[config.mk]
export PLATFORM = ihp-sg13g2
export DESIGN_NAME = uart_tx_arbiter
export DESIGN_NICKNAME = d
export VERILOG_FILES = /design/src/rtl/uart_tx_arbiter.sv
export SDC_FILE = /design/constraint.sdc
export NUM_CORES = 1
export LEC_CHECK = 0
export ABC_CLOCK_PERIOD_IN_PS = 1400
export BUFFER_PORTS_ARGS = -buffer_cell sg13g2_buf_2
export CORE_MARGIN = 20
export CORE_UTILIZATION = 45
export CTS_CLUSTER_SIZE = 5
export DETAILED_ROUTE_END_ITERATION = 10
export GPL_ROUTABILITY_DRIVEN = 1
export GPL_TIMING_DRIVEN = 0
export PLACE_DENSITY = 0.72
export SYNTH_ARGS = -nofsm -noshare
export SYNTH_HDL_FRONTEND = slang
export SYNTH_SLANG_ARGS = --single-unit
[constraint.sdc]
create_clock -name clk -period 1.4 [get_ports clk]
set_clock_uncertainty 0.05 [all_clocks]
set_input_delay 0.21 -clock clk [delete_from_list [all_inputs] [get_ports clk]]
set_output_delay 0.21 -clock clk [all_outputs]
set_load 0.02 [all_outputs]
[src/rtl/uart_tx_arbiter.sv]
// uart_tx_arbiter
// Shares one UART transmitter among NUM_REQ byte-stream requesters using
// round-robin arbitration. The owner keeps the grant until it marks the end
// of its message, reaches MAX_BURST bytes, or has no byte available.
//
// Ports:
//   clk          system clock
//   reset        synchronous, active-high reset
//   req_data     requester i byte at [i*DATA_WIDTH +: DATA_WIDTH]
//   req_valid    requester i has a byte
//   req_last     requester i byte is the last of its message
//   req_ready    one-hot-or-zero, requester i byte consumed this cycle
//   tx_data      byte to the UART transmitter (held between pulses)
//   tx_valid     single-cycle pulse to the UART transmitter
//   tx_ready     UART transmitter idle
//   grant_valid  a requester currently owns the transmitter
//   grant_id     index of the owner
module uart_tx_arbiter #(
  parameter int DATA_WIDTH = 8,
  parameter int NUM_REQ    = 4,
  parameter int MAX_BURST  = 4,
  localparam int ID_W      = $clog2(NUM_REQ)
) (
  input  logic                          clk,
  input  logic                          reset,
  input  logic [NUM_REQ*DATA_WIDTH-1:0] req_data,
  input  logic [NUM_REQ-1:0]            req_valid,
  input  logic [NUM_REQ-1:0]            req_last,
  output logic [NUM_REQ-1:0]            req_ready,
  output logic [DATA_WIDTH-1:0]         tx_data,
  output logic                          tx_valid,
  input  logic                          tx_ready,
  output logic                          grant_valid,
  output logic [ID_W-1:0]               grant_id
);

  typedef enum logic [1:0] {
    IDLE  = 2'd0,
    GRANT = 2'd1,
    SEND  = 2'd2,
    DRAIN = 2'd3
  } state_t;

  state_t                state_r, state_s;
  logic [ID_W-1:0]       grant_id_r, grant_id_s;
  logic [ID_W-1:0]       ptr_r, ptr_s;
  logic [7:0]            burst_cnt_r, burst_cnt_s;
  logic                  last_r, last_s;
  logic [DATA_WIDTH-1:0] tx_data_r, tx_data_s;
  logic                  tx_valid_r, tx_valid_s;
  logic                  grant_valid_r, grant_valid_s;
  logic [NUM_REQ-1:0]    req_ready_s;

  // First requester with valid set, searching ptr+1, ptr+2, ... modulo
  // NUM_REQ. Iterating from the farthest offset down lets the nearest one
  // overwrite the result last.
  function automatic logic [ID_W-1:0] pick_winner(
    input logic [NUM_REQ-1:0] valid,
    input logic [ID_W-1:0]    ptr
  );
    logic [ID_W-1:0] win;
    int              idx;
    win = '0;
    for (int k = NUM_REQ; k >= 1; k--) begin
      idx = (int'(ptr) + k) % NUM_REQ;
      if (valid[idx]) begin
        win = ID_W'(idx);
      end
    end
    return win;
  endfunction

  // Next-state and next-output computation for the arbitration FSM.
  always_comb begin
    state_s       = state_r;
    grant_id_s    = grant_id_r;
    ptr_s         = ptr_r;
    burst_cnt_s   = burst_cnt_r;
    last_s        = last_r;
    tx_data_s     = tx_data_r;
    tx_valid_s    = 1'b0;
    grant_valid_s = grant_valid_r;
    req_ready_s   = '0;
    case (state_r)
      IDLE: begin
        if (|req_valid) begin
          grant_id_s    = pick_winner(req_valid, ptr_r);
          ptr_s         = grant_id_s;
          burst_cnt_s   = 8'd0;
          grant_valid_s = 1'b1;
          state_s       = GRANT;
        end else begin
          state_s = IDLE;
        end
      end
      GRANT: begin
        if (!req_valid[grant_id_r]) begin
          // Owner ran dry: give the transmitter back.
          grant_valid_s = 1'b0;
          state_s       = IDLE;
        end else if (tx_ready) begin
          req_ready_s[grant_id_r] = 1'b1;
          tx_data_s   = req_data[int'(grant_id_r)*DATA_WIDTH +: DATA_WIDTH];
          last_s      = req_last[grant_id_r];
          burst_cnt_s = burst_cnt_r + 8'd1;
          tx_valid_s  = 1'b1;
          state_s     = SEND;
        end else begin
          state_s = GRANT;
        end
      end
      SEND: begin
        state_s = DRAIN;
      end
      DRAIN: begin
        // tx_ready low means the UART took the byte and is framing it.
        if (!tx_ready) begin
          if (last_r || (burst_cnt_r == 8'(MAX_BURST))) begin
            grant_valid_s = 1'b0;
            state_s       = IDLE;
          end else begin
            state_s = GRANT;
          end
        end else begin
          state_s = DRAIN;
        end
      end
      default: begin
        grant_valid_s = 1'b0;
        state_s       = IDLE;
      end
    endcase
  end

  // State and output registers with synchronous reset.
  always_ff @(posedge clk) begin
    if (reset) begin
      state_r       <= IDLE;
      grant_id_r    <= '0;
      ptr_r         <= ID_W'(NUM_REQ - 1);
      burst_cnt_r   <= 8'd0;
      last_r        <= 1'b0;
      tx_data_r     <= '0;
      tx_valid_r    <= 1'b0;
      grant_valid_r <= 1'b0;
    end else begin
      state_r       <= state_s;
      grant_id_r    <= grant_id_s;
      ptr_r         <= ptr_s;
      burst_cnt_r   <= burst_cnt_s;
      last_r        <= last_s;
      tx_data_r     <= tx_data_s;
      tx_valid_r    <= tx_valid_s;
      grant_valid_r <= grant_valid_s;
    end
  end

  // req_ready must be combinational so the byte is consumed in the cycle it
  // is captured; it is suppressed while reset is asserted.
  assign req_ready   = req_ready_s & {NUM_REQ{~reset}};
  assign tx_data     = tx_data_r;
  assign tx_valid    = tx_valid_r;
  assign grant_valid = grant_valid_r;
  assign grant_id    = grant_id_r;

endmodule
# == After elaboration in Yosys (flattened, before gate mapping) ==
# Index checks and enable logic that the tools add are counted.
# totals
reg_bits,25
out_inout_bits,16
wordCells,94
# classes
addsub,5
magnitude_cmp,6
eq_ne,10
n_shift,1
muxes,41
bitwise,8
n_reduce_logical,15
# op_table
cell,count
$shiftx A32 B6 Y8,1
$mux W8,3
$mux W1,18
$lt A3 B4 Y1 const B,4
$pmux W8 S2,1
$mux W2,7
$bmux W1 S2,6
$mux W4,3
$ne A2 B2 Y1 const B,6
$add A8 B1 Y8 const B,1
$eq A8 B3 Y1 const B,1
$pmux W2 S4,1
$reduce_or A2 Y1,4
$reduce_and A5 Y1,1
$add A2 B1 Y2 const B,2
$add A2 B2 Y2 const B,2
$and A1 B1 Y1 const A,4
$and A4 B4 Y4,1
$eq A2 B2 Y1 const B,2
$reduce_and A4 Y1,1
$reduce_or A4 Y1,1
$lt A2 B3 Y1 const B,1
$not A1 Y1,3
$pmux W1 S3,1
11 further kinds,11

# == Longest topological paths before layout ==
# Gate-level depths: netlist of run 1.
# logic_depth
ltp_word,10
ltp_mapped,7

# == Least setup slack after synthesis of run 1 ==
# Ideal clock, no wire load.
# synth_path
path_type,reg-to-output
start,"register grant_id_r[0], in the netlist grant_id[0]"
end,output req_ready[0]
arrival_ns,1.170
required_ns,1.140
setup_slack_ns,-0.030
stages_incl_launch_ff,7
path_cell_list,dfrbpq_1 > buf_8 > mux4_1 > nand3_1 > buf_1 > buf_2 > nor4_1
# synth_between
elab_chain_cells,8
word_cells_on_any_way,11
cone_classes,order compare: 2; mux: 7; bitwise: 1; reduce/logical: 1
# synth_rtl
element,line_no,rtl
from (decl),45,"logic [ID_W-1:0] grant_id_r, grant_id_s;"
from (signal assigned),148,grant_id_r <= grant_id_s;
$lt A2 B3 Y1 (implied by the code) / $ge A2 B1 Y1 (equally long branches),102,req_ready_s[grant_id_r] = 1'b1;
$logic_and A1 B1 Y1 (implied by the code),102,
$mux W1 (implied by the code),102,
$demux W1 S2,102,
$mux W4,101,end else if (tx_ready) begin
$mux W4 *,97,if (!req_valid[grant_id_r]) begin
$mux W4 *,84,case (state_r)
$and A4 B4 Y4 *,160,assign req_ready = req_ready_s & {NUM_REQ{~reset}};
to (decl),29,"output logic [NUM_REQ-1:0] req_ready,"
# Every way passes the cells marked *; elsewhere a longest branch is shown, timed or not. The select of a mux whose other input is x is not followed.

# == Worst setup path in the final report of run 1 ==
# layout_path
start,"register grant_id_r[0], in the netlist grant_id[0]"
end,output req_ready[3]
# Same word-level chain as after synthesis.

==> results.sh, run 1 <==
export IMPL_outcome="completed"
export IMPL_p_sw_share_pct=24.77
export IMPL_hold_viol=0
export IMPL_regArea_um2=1228
export IMPL_power_density_nw_per_um2=530.8
export IMPL_power_leakage_nw=151.2
export IMPL_synth_simple_area_share_pct=26.07
export IMPL_intPower_w=0.001529
export IMPL_vdd_drop_max_mv=5.904
export IMPL_dpl_hpwl_mm=5.145
export IMPL_ctsHoldBuffers=0
export IMPL_drt_total_wl_mm=6.408
export IMPL_final_nets=315
export IMPL_synth_xor_area_share_pct=2.050
export IMPL_grt_overflow=0
export IMPL_ant_nets=0
export IMPL_first_iter_violations=107
export IMPL_row_count=20
export IMPL_synth_most_common_cell="dfrbpq_1"
export IMPL_drv_slew=0
export IMPL_die_x_um=119.3
export IMPL_antenna_found_initial=0
export IMPL_cp_required_ns=1.14
export IMPL_grtUsageTotal_pct=6.286
export IMPL_r2r_end="burst_cnt_r[1]"
export IMPL_syn_to_final_growth_pct=35.17
export IMPL_clk_latency_ns=0.20
export IMPL_setup_viol=0
export IMPL_start_util_pct=47.59
export IMPL_relSlewSlack_pct=90.34
export IMPL_htree_levels=2
export IMPL_n_fill_cell=313
export IMPL_tightest_slew_ns=0.2422
export IMPL_cts_buffers_inserted=5
export IMPL_cp_start_kind="flop"
export IMPL_netlist_top_cells_area="dfrbpq_1 (43%), mux4_1 (13%), a21oi_1 (6.7%), nand2_1 (6.2%), nor2_1 (3.1%)"
export IMPL_drc=0
export IMPL_cp_max_fo=6
export IMPL_post_place_ws_ns=-0.2028
export IMPL_yosys_top_cells_count="dfrbpq_1 (25), nand2_1 (24), a21oi_1 (21)"
export IMPL_synth_area_mux_share_pct=14.09
export IMPL_drv_cap=0
export IMPL_clockBufferDepth=2
export IMPL_post_route_min_period_ns=1.365
export IMPL_ios=59
export IMPL_r2r_start="grant_id[0]"
export IMPL_core_area_um2=5951
export IMPL_globalplace_congestion=0.5098
export IMPL_netlist_area_leader_share_pct=43.24
export IMPL_p_sw_w=0.0005033
export IMPL_cp_end_kind="primary output"
export IMPL_layout_drive_gt1_share_pct=28.57
export IMPL_synth_compound_area_share_pct=10.70
export IMPL_multiInputGateArea_um2=1546
export IMPL_syn_area_um2=2832
export IMPL_grt_max_degree=9
export IMPL_rrSetupSlack_ns=0.13
export IMPL_period_share_pct=97.50
export IMPL_p_comb_share_pct=30.3
export IMPL_layout_setup_ws_ns=0.03497
export IMPL_power_frac_seq_pct=54.6
export IMPL_rsz0062_at_grt="true"
export IMPL_fin_cells=273
export IMPL_dieArea_um2=14240
export IMPL_worstHoldPathType="in -> reg"
export IMPL_tap_cells=0
export IMPL_clock_sinks=25
export IMPL_grt_pass1_wl_mm=9.900
export IMPL_ff2ff_path_depth=7
export IMPL_yosysWarnings=1
export IMPL_grt_pass1_vias=1537
export IMPL_placed_cells=256
export IMPL_numPortBuffers=58
export IMPL_yosys_area_top_type="dfrbpq_1"
export IMPL_ys_seq_area_share_pct=43.24
export IMPL_cts_root_buf="buf_4"
export IMPL_synth_cell_types=30
export IMPL_max_freq_mhz=732.6
export IMPL_cts_tree="done"
export IMPL_drt_pass1_iter_count=4
export IMPL_dieHeight_um=119.3
export IMPL_clk_pin_slew_ns=0.05
export IMPL_arrival_ns=1.11
export IMPL_wl_per_cell_um=23.47
export IMPL_synth_comb_area_leader="simple AND/OR/NAND/NOR gates"
export IMPL_crit_start="grant_id[0]"
export IMPL_yosys_most_used_dff="dfrbpq_1"
export IMPL_drv_fanout=0
export IMPL_final_setup_tns_ns=0
export IMPL_syn_inst=167
export IMPL_via_per_inst=5.425
export IMPL_final_util_pct=64.33
export IMPL_path_class="reg -> out"
export IMPL_crit_path_end="req_ready[3]"
export IMPL_pwr_share_clk_pct=15.0
export IMPL_syn_area_per_cell_um2=16.96
export IMPL_n_antenna_cell=0
export IMPL_ys_ff_latch=25
export IMPL_num_vias=1481
[stage by stage]
step	hold WS [ns]	power [W]	instance area, um2
final	0.1694	0.002032	3828
after global routing	0.1745	0.002119	3828
after CTS	0.1668	0.002025	3779
after detailed placement	0.2393	0.001699	3583
after global placement	0.2360	0.001681	3533
after floorplan	0.2294	0.001523	3006
[cells by family (layout without fill, tap and decap cells)]
| logic type | after synthesis | in the layout |
|---|---|---|
| AO/OA/AOI/OAI | 32 | 32 |
| XOR/XNOR | 4 | 4 |
| buffers and inverters | 12 | 94 |
| flip-flops | 25 | 25 |
| multiplexers | 11 | 11 |
| other | 1 | 25 |
| AND/OR/NAND/NOR | 82 | 82 |
[power groups by stage]
stage	logic, W	registers [W]	clock network, W
after detailed placement	0.000579	0.00112	0
after floorplan	0.000381	0.00114	0
after global routing	0.000665	0.00112	0.000337
final	0.000617	0.00111	0.000305
after CTS	0.000598	0.00111	0.000317
after global placement	0.000564	0.00112	0
[area by class of cell]
type / count / share of cell area, %
tie: 25 / 4.739
clock inverter: 3 / 0.4265
inverter: 3 / 0.4265
timing repair buffer: 76 / 18.25
multi-input combinational: 129 / 40.38
sequential: 25 / 32.09
buffer: 7 / 1.801
clock buffer: 5 / 1.896
[per-layer routing]
layer	vias up	wire length, um	track usage [%]
Metal1	818	-	-
Metal2	640	3957	17.80
Metal3	23	2329	8.585
Metal4	0	120	0
Metal5	-	0	0
[timing repair]
action / 4_1_cts / 5_1_grt
resized for setup: 15 / 4
pin swaps: 2 / 2
setup buffers: 7 / 4
endpoints found under the setup margin: 7 / 12
[critical path, cell delays in order (launching register included)]
cell and delay (ns):
dfrbpq_2 0.20, mux4_1 0.21, nand3_1 0.07, buf_2 0.10
buf_8 0.09, nor4_2 0.09, buf_2 0.14
[flip-flops by register name, summed over array words and instances, names as in the netlist]
name         count
burst_cnt_r      8
tx_data          8
grant_id         2
ptr_r            2
state_r          2
grant_valid      1
last_r           1
tx_valid         1
[layout by cell type (no fill, tap or decap)]
master     n
mux4_1    10
buf_4      6
buf_2     60
a22oi_1    2
xnor2_1    4
nor4_2     4
nor3_1     5
a21o_1     1
dfrbpq_1  23
o21ai_1    7
or2_1      4
dfrbpq_2   2
nor2_1    12
nand2_1   24
tiehi     25
or4_1      2
nand4_1    2
a21oi_1   21
nor4_1     2
nor2b_1    1
nand2b_1   8
mux2_1     1
nand3_1    5
or3_1      1
and2_1     3
buf_8      3
nor2b_2    1
a221oi_1   1
nand3b_1   5
nor3_2     1
and3_1     1
nor2_2     1
buf_1     19
inv_1      6
[worst min-delay path by stage]
| stage | start | end | slack (ns) | cells after the start |
|---|---|---|---|---|
| floorplan | last_r | last_r | 0.23 | 2 |
| global placement | tx_data[7] | tx_data[7] | 0.24 | 2 |
| detailed placement | tx_data[1] | tx_data[1] | 0.24 | 2 |
| CTS | reset | grant_id[0] | 0.17 | 3 |
| global route | reset | grant_id[0] | 0.17 | 3 |
| finish | reset | grant_id[0] | 0.17 | 3 |
Power figures use the tool's default switching activity.
==> run 2, diff against run 1 <==
CAP_MARGIN = 20   (was unset)
CORE_MARGIN = 25   (was 20)
==> results.sh, run 2 (same netlist as run 1, synthesis figures left out) <==
export IMPL_outcome="completed"
export IMPL_tightest_slew_ns=0.2345
export IMPL_slowest_stage="mux4_1"
export IMPL_post_route_min_period_ns=1.359
export IMPL_num_vias=1515
export IMPL_final_nets=312
export IMPL_final_setup_tns_ns=0
export IMPL_cts_tree="done"
export IMPL_period_share_pct=97.06
export IMPL_drt_pass1_iter_count=4
export IMPL_dieHeight_um=129.3
export IMPL_globalplace_congestion=0.5065
export IMPL_layout_drive_gt1_share_pct=28.89
export IMPL_p_sw_share_pct=25.16
export IMPL_worstPathCellList="mux4_1, nand3_1, buf_4, nor4_2, buf_2"
export IMPL_worstHoldPathType="in -> reg"
export IMPL_cp_required_ns=1.14
export IMPL_via_per_inst=5.611
export IMPL_rsz0062_at_grt="true"
export IMPL_pwr_share_clk_pct=14.9
export IMPL_power_frac_seq_pct=54.4
export IMPL_clock_sinks=25
export IMPL_hold_viol=0
export IMPL_ant_nets=0
export IMPL_final_area_um2=3807
export IMPL_numPortBuffers=58
export IMPL_row_count=20
export IMPL_most_common_layout_cells="buf_2 (60), tiehi (25), nand2_1 (24)"
export IMPL_dieArea_um2=16730
export IMPL_n_fill_cell=319
export IMPL_drc=0
export IMPL_die_x_um=129.3
export IMPL_grt_pass1_vias=1466
export IMPL_vdd_drop_max_mv=4.223
export IMPL_drv_fanout=0
export IMPL_clk_latency_ns=0.20
export IMPL_grt_pass1_wl_mm=10.04
export IMPL_place_area_um2=3583
export IMPL_htree_levels=2
export IMPL_start_util_pct=47.59
export IMPL_cp_end_kind="primary output"
export IMPL_ios=59
export IMPL_drv_cap=0
export IMPL_setup_viol=0
export IMPL_cp_max_fo=7
export IMPL_p_comb_share_pct=30.7
export IMPL_grt_max_degree=9
export IMPL_arrival_ns=1.10
export IMPL_cts_root_buf="buf_4"
export IMPL_max_freq_mhz=735.9
export IMPL_syn_to_final_growth_pct=34.40
export IMPL_first_iter_violations=109
export IMPL_tap_cells=0
export IMPL_final_common_cell="buf_2"
export IMPL_cts_buffers_inserted=5
export IMPL_slowest_delay_ns=0.22
export IMPL_power_leakage_nw=153.0
export IMPL_n_antenna_cell=0
export IMPL_grt_overflow=0
export IMPL_wl_per_cell_um=26.23
export IMPL_intPower_w=0.001530
export IMPL_relSlewSlack_pct=90.65
export IMPL_drv_slew=0
export IMPL_core_area_um2=5951
export IMPL_cp_start_kind="flop"
export IMPL_path_class="reg -> out"
export IMPL_power_density_nw_per_um2=537.1
export IMPL_p_sw_w=0.0005144
export IMPL_clockBufferDepth=2
export IMPL_antenna_found_initial=0
export IMPL_drt_total_wl_mm=7.082
export IMPL_grtUsageTotal_pct=5.673
export IMPL_dpl_hpwl_mm=5.601
export IMPL_clk_pin_slew_ns=0.05
==> run 2: power by group through the flow <==
stage	combinational, W	clock, W	sequential, W
after CTS	0.000600	0.000314	0.00111
final	0.000627	0.000304	0.00111
after detailed placement	0.000583	0	0.00112
after global routing	0.000680	0.000337	0.00112
after floorplan	0.000381	0	0.00114
after global placement	0.000566	0	0.00112
==> run 2: routing by layer <==
metal	routed length, um	part of all wire (%)	global-route usage [%]	vias to the layer above
Metal2	4409	62	16.10	672
Metal3	2546	36	7.613	30
Metal1	-	-	-	813
Metal5	0	0	0	-
Metal4	126	1.8	0	0
==> run 2: path summary, 6_finish.rpt <==
path | start | end | slack (ns) | cells past startpoint
min reg2reg | tx_data[2] | tx_data[2] | 0.25 | 2
max reg2reg | grant_id[0] | burst_cnt_r[1] | 0.11 | 7
min | reset | ptr_r[1] | 0.17 | 3
max | grant_id[0] | req_ready[2] | 0.04 | 5
==> run 2: final cells by class <==
cell class / instances / area, um2 / area share, %
Sequential cell: 25 / 1228 / 32.27
Buffer: 7 / 76.20 / 2.002
Multi-Input combinational cell: 129 / 1546 / 40.61
Tie cell: 25 / 181.4 / 4.766
Clock inverter: 3 / 16.33 / 0.4290
Inverter: 3 / 16.33 / 0.4290
Clock buffer: 5 / 72.58 / 1.907
Timing Repair Buffer: 73 / 669.5 / 17.59
==> run 2: worst max-delay path, delay by kind of cell (launching register included) <==
family	cells	cell delay [ns]
buf+inv	2	0.26
mux	1	0.22
simple gates	2	0.21
flops	1	0.20
==> run 2: timing repair <==
item                                   CTS  global route
pin swaps                                2             3
endpoints found under the hold margin    0             0
hold buffers                             0             0
setup endpoints to repair                7            12
resized for setup                       15             7
setup buffers                            6             3
==> run 2: metrics by stage <==
stage / util (%) / hold slack [ns] / setup slack (ns) / std cells / power (W)
4_1_cts: 63.38 / 0.1663 / -0.02198 / 268 / 0.002025
2_1_floorplan: - / 0.2294 / -0.02953 / 191 / 0.001523
6_report: 63.96 / 0.1712 / 0.04112 / 270 / 0.002045
5_1_grt: 63.96 / 0.1610 / -0.02439 / 270 / 0.002137
3_3_place_gp: 59.36 / 0.2367 / -0.08252 / 249 / 0.001684
3_5_place_dp: 60.21 / 0.2402 / -0.1765 / 256 / 0.001704
==> run 3, diff against run 2 <==
--- a/config.mk
+++ b/config.mk
@@ -10,2 +10,3 @@
 export CAP_MARGIN = 20
+export CORE_ASPECT_RATIO = 0.8
 export CORE_MARGIN = 25
==> constraint.sdc (replaced) <==
create_clock -name clk -period 1.4 [get_ports clk]
set_clock_uncertainty 0.05 [all_clocks]
set_input_delay 0.07 -clock clk [delete_from_list [all_inputs] [get_ports clk]]
set_output_delay 0.07 -clock clk [all_outputs]
set_load 0.02 [all_outputs]
==> results.sh, run 3 (same netlist as run 1, synthesis figures left out) <==
export IMPL_metal3_length_mm=2.891
export IMPL_metal2_length_mm=3.984
export IMPL_clk_latency_ns=0.20
export IMPL_ant_nets=0
export IMPL_outcome="completed"
export IMPL_setup_viol=0
export IMPL_holdPathStages=3
export IMPL_n_antenna_cell=0
export IMPL_crit_start="grant_id[1]"
export IMPL_cts_buffers_inserted=5
export IMPL_rrSetupSlack_ns=0.12
export IMPL_crit_family="buffers and inverters"
export IMPL_numPortBuffers=58
export IMPL_grt_pass1_wl_mm=10.00
export IMPL_grt_overflow=0
export IMPL_first_iter_violations=65
export IMPL_tightest_slew_ns=0.2775
export IMPL_drv_fanout=0
export IMPL_drv_cap=0
export IMPL_via_per_inst=5.428
export IMPL_syn_to_final_growth_pct=36.26
export IMPL_dieHeight_um=121.0
export IMPL_htree_levels=2
export IMPL_rsz0062_at_grt="false"
export IMPL_relSlewSlack_pct=88.93
export IMPL_globalplace_congestion=0.5615
export IMPL_die_x_um=138.7
export IMPL_worstPathCellList="buf_8, mux4_1, nand3_1, buf_2, buf_8, nor4_2, buf_2"
export IMPL_cp_required_ns=1.28
export IMPL_core_area_um2=5977
export IMPL_ios=59
export IMPL_antenna_found_initial=0
export IMPL_ff2ff_path_depth=9
export IMPL_r2r_end="burst_cnt_r[1]"
export IMPL_clock_sinks=25
export IMPL_worstHoldPathType="in -> reg"
export IMPL_power_leakage_nw=152.8
export IMPL_wl_per_cell_um=24.91
export IMPL_cp_max_fo=8
export IMPL_dieArea_um2=16780
export IMPL_num_vias=1509
export IMPL_grt_max_degree=9
export IMPL_final_setup_tns_ns=0
export IMPL_timing_hold_ws_ns=0.05538
export IMPL_holdCritStartpoint="tx_ready"
export IMPL_n_fill_cell=315
export IMPL_dpl_hpwl_mm=5.551
export IMPL_final_common_cell="buf_2"
export IMPL_drc=0
export IMPL_cp_end_kind="primary output"
export IMPL_tap_cells=0
export IMPL_final_area_um2=3859
export IMPL_slowest_delay_ns=0.20
export IMPL_crit_buf_inv=4
export IMPL_power_density_nw_per_um2=532.3
export IMPL_start_util_pct=47.39
export IMPL_cts_tree="done"
export IMPL_max_freq_mhz=772.7
export IMPL_r2r_start="grant_id[1]"
export IMPL_placed_cells=256
export IMPL_final_nets=320
export IMPL_most_common_layout_cells="buf_2 (60), tiehi (25), buf_1 (24), nand2_1 (24), dfrbpq_1 (24)"
export IMPL_arrival_ns=1.17
export IMPL_cts_root_buf="buf_4"
export IMPL_fin_cells=278
export IMPL_drt_total_wl_mm=6.925
export IMPL_total_power_w=0.002054
export IMPL_clk_pin_slew_ns=0.05
export IMPL_grtUsageTotal_pct=5.394
export IMPL_place_area_um2=3583
export IMPL_clockBufferDepth=2
export IMPL_slowest_stage="dfrbpq_1"
export IMPL_wl_metal4_um=50
export IMPL_cp_start_kind="flop"
export IMPL_period_share_pct=92.44
export IMPL_drt_pass1_iter_count=4
export IMPL_post_route_min_period_ns=1.294
export IMPL_row_count=18
export IMPL_path_class="reg -> out"
export IMPL_grt_pass1_vias=1546
export IMPL_vdd_drop_max_mv=4.591
export IMPL_hold_viol=0
export IMPL_worstHoldEndpoint="state_r[1]"
export IMPL_drv_slew=0
export IMPL_layout_drive_gt1_share_pct=27.34
-- run 3: routing by layer --
layer / GRT usage [%] / up-vias / part of all wire [%]
Metal4: 0 / 0 / 0.72
Metal3: 8.620 / 12 / 42
Metal1: - / 824 / -
Metal5: 0 / - / 0
Metal2: 13.62 / 673 / 58
-- run 3: area by class of cell --
class                      instances  area [um2]  share of cell area [%]
clock buffer                       5       72.58                   1.881
clock inverter                     3       16.33                  0.4231
timing repair buffer              81       734.8                   19.04
multi-input combinational        129        1542                   39.96
buffer                             7       68.95                   1.787
sequential                        25        1227                   31.78
tie                               25       181.4                   4.701
inverter                           3       16.33                  0.4231
-- run 3: timing repair --
action                     in CTS  in global routing
setup buffers                   2                 14
hold buffers                    0                  0
gates resized for setup         6                 11
hold endpoints to repair        0                  0
setup endpoints to repair       8                 12
pin swaps                       0                  4
-- run 3: report_power, final --
| group | switching (W) | internal (W) |
|---|---|---|
| clock network | 0.000166 | 0.000139 |
| registers | 0.0000390 | 0.00107 |
| logic | 0.000313 | 0.000325 |
| total | 0.000518 | 0.00154 |
-- run 3: worst max-delay path by stage --
stage | end | slack (ns) | cells past startpoint
finish | req_ready[1] | 0.11 | 7
global route | req_ready[1] | 0.006 | 6
CTS | req_ready[3] | -0.03 | 8
detailed placement | tx_data[7] | -0.04 | 8
global placement | burst_cnt_r[1] | 0.04 | 5
floorplan | req_ready[0] | 0.11 | 6
-- run 3: stage by stage --
step | setup WS (ns) | util, %
2_1_floorplan | 0.1105 | -
3_3_place_gp | 0.04437 | 59.11
3_5_place_dp | -0.04378 | 59.96
4_1_cts | -0.02691 | 61.93
5_1_grt | 0.006386 | 64.57
6_report | 0.1059 | 64.57
-- run 3: worst reg2reg max path: cells and delay by family (launching register included) --
kind | cells | stage delay, ns
AOI/OAI and AO/OA | 1 | 0.08
and+or+nand+nor | 3 | 0.31
buffers and inverters | 4 | 0.38
DFF | 1 | 0.20
muxes | 1 | 0.13
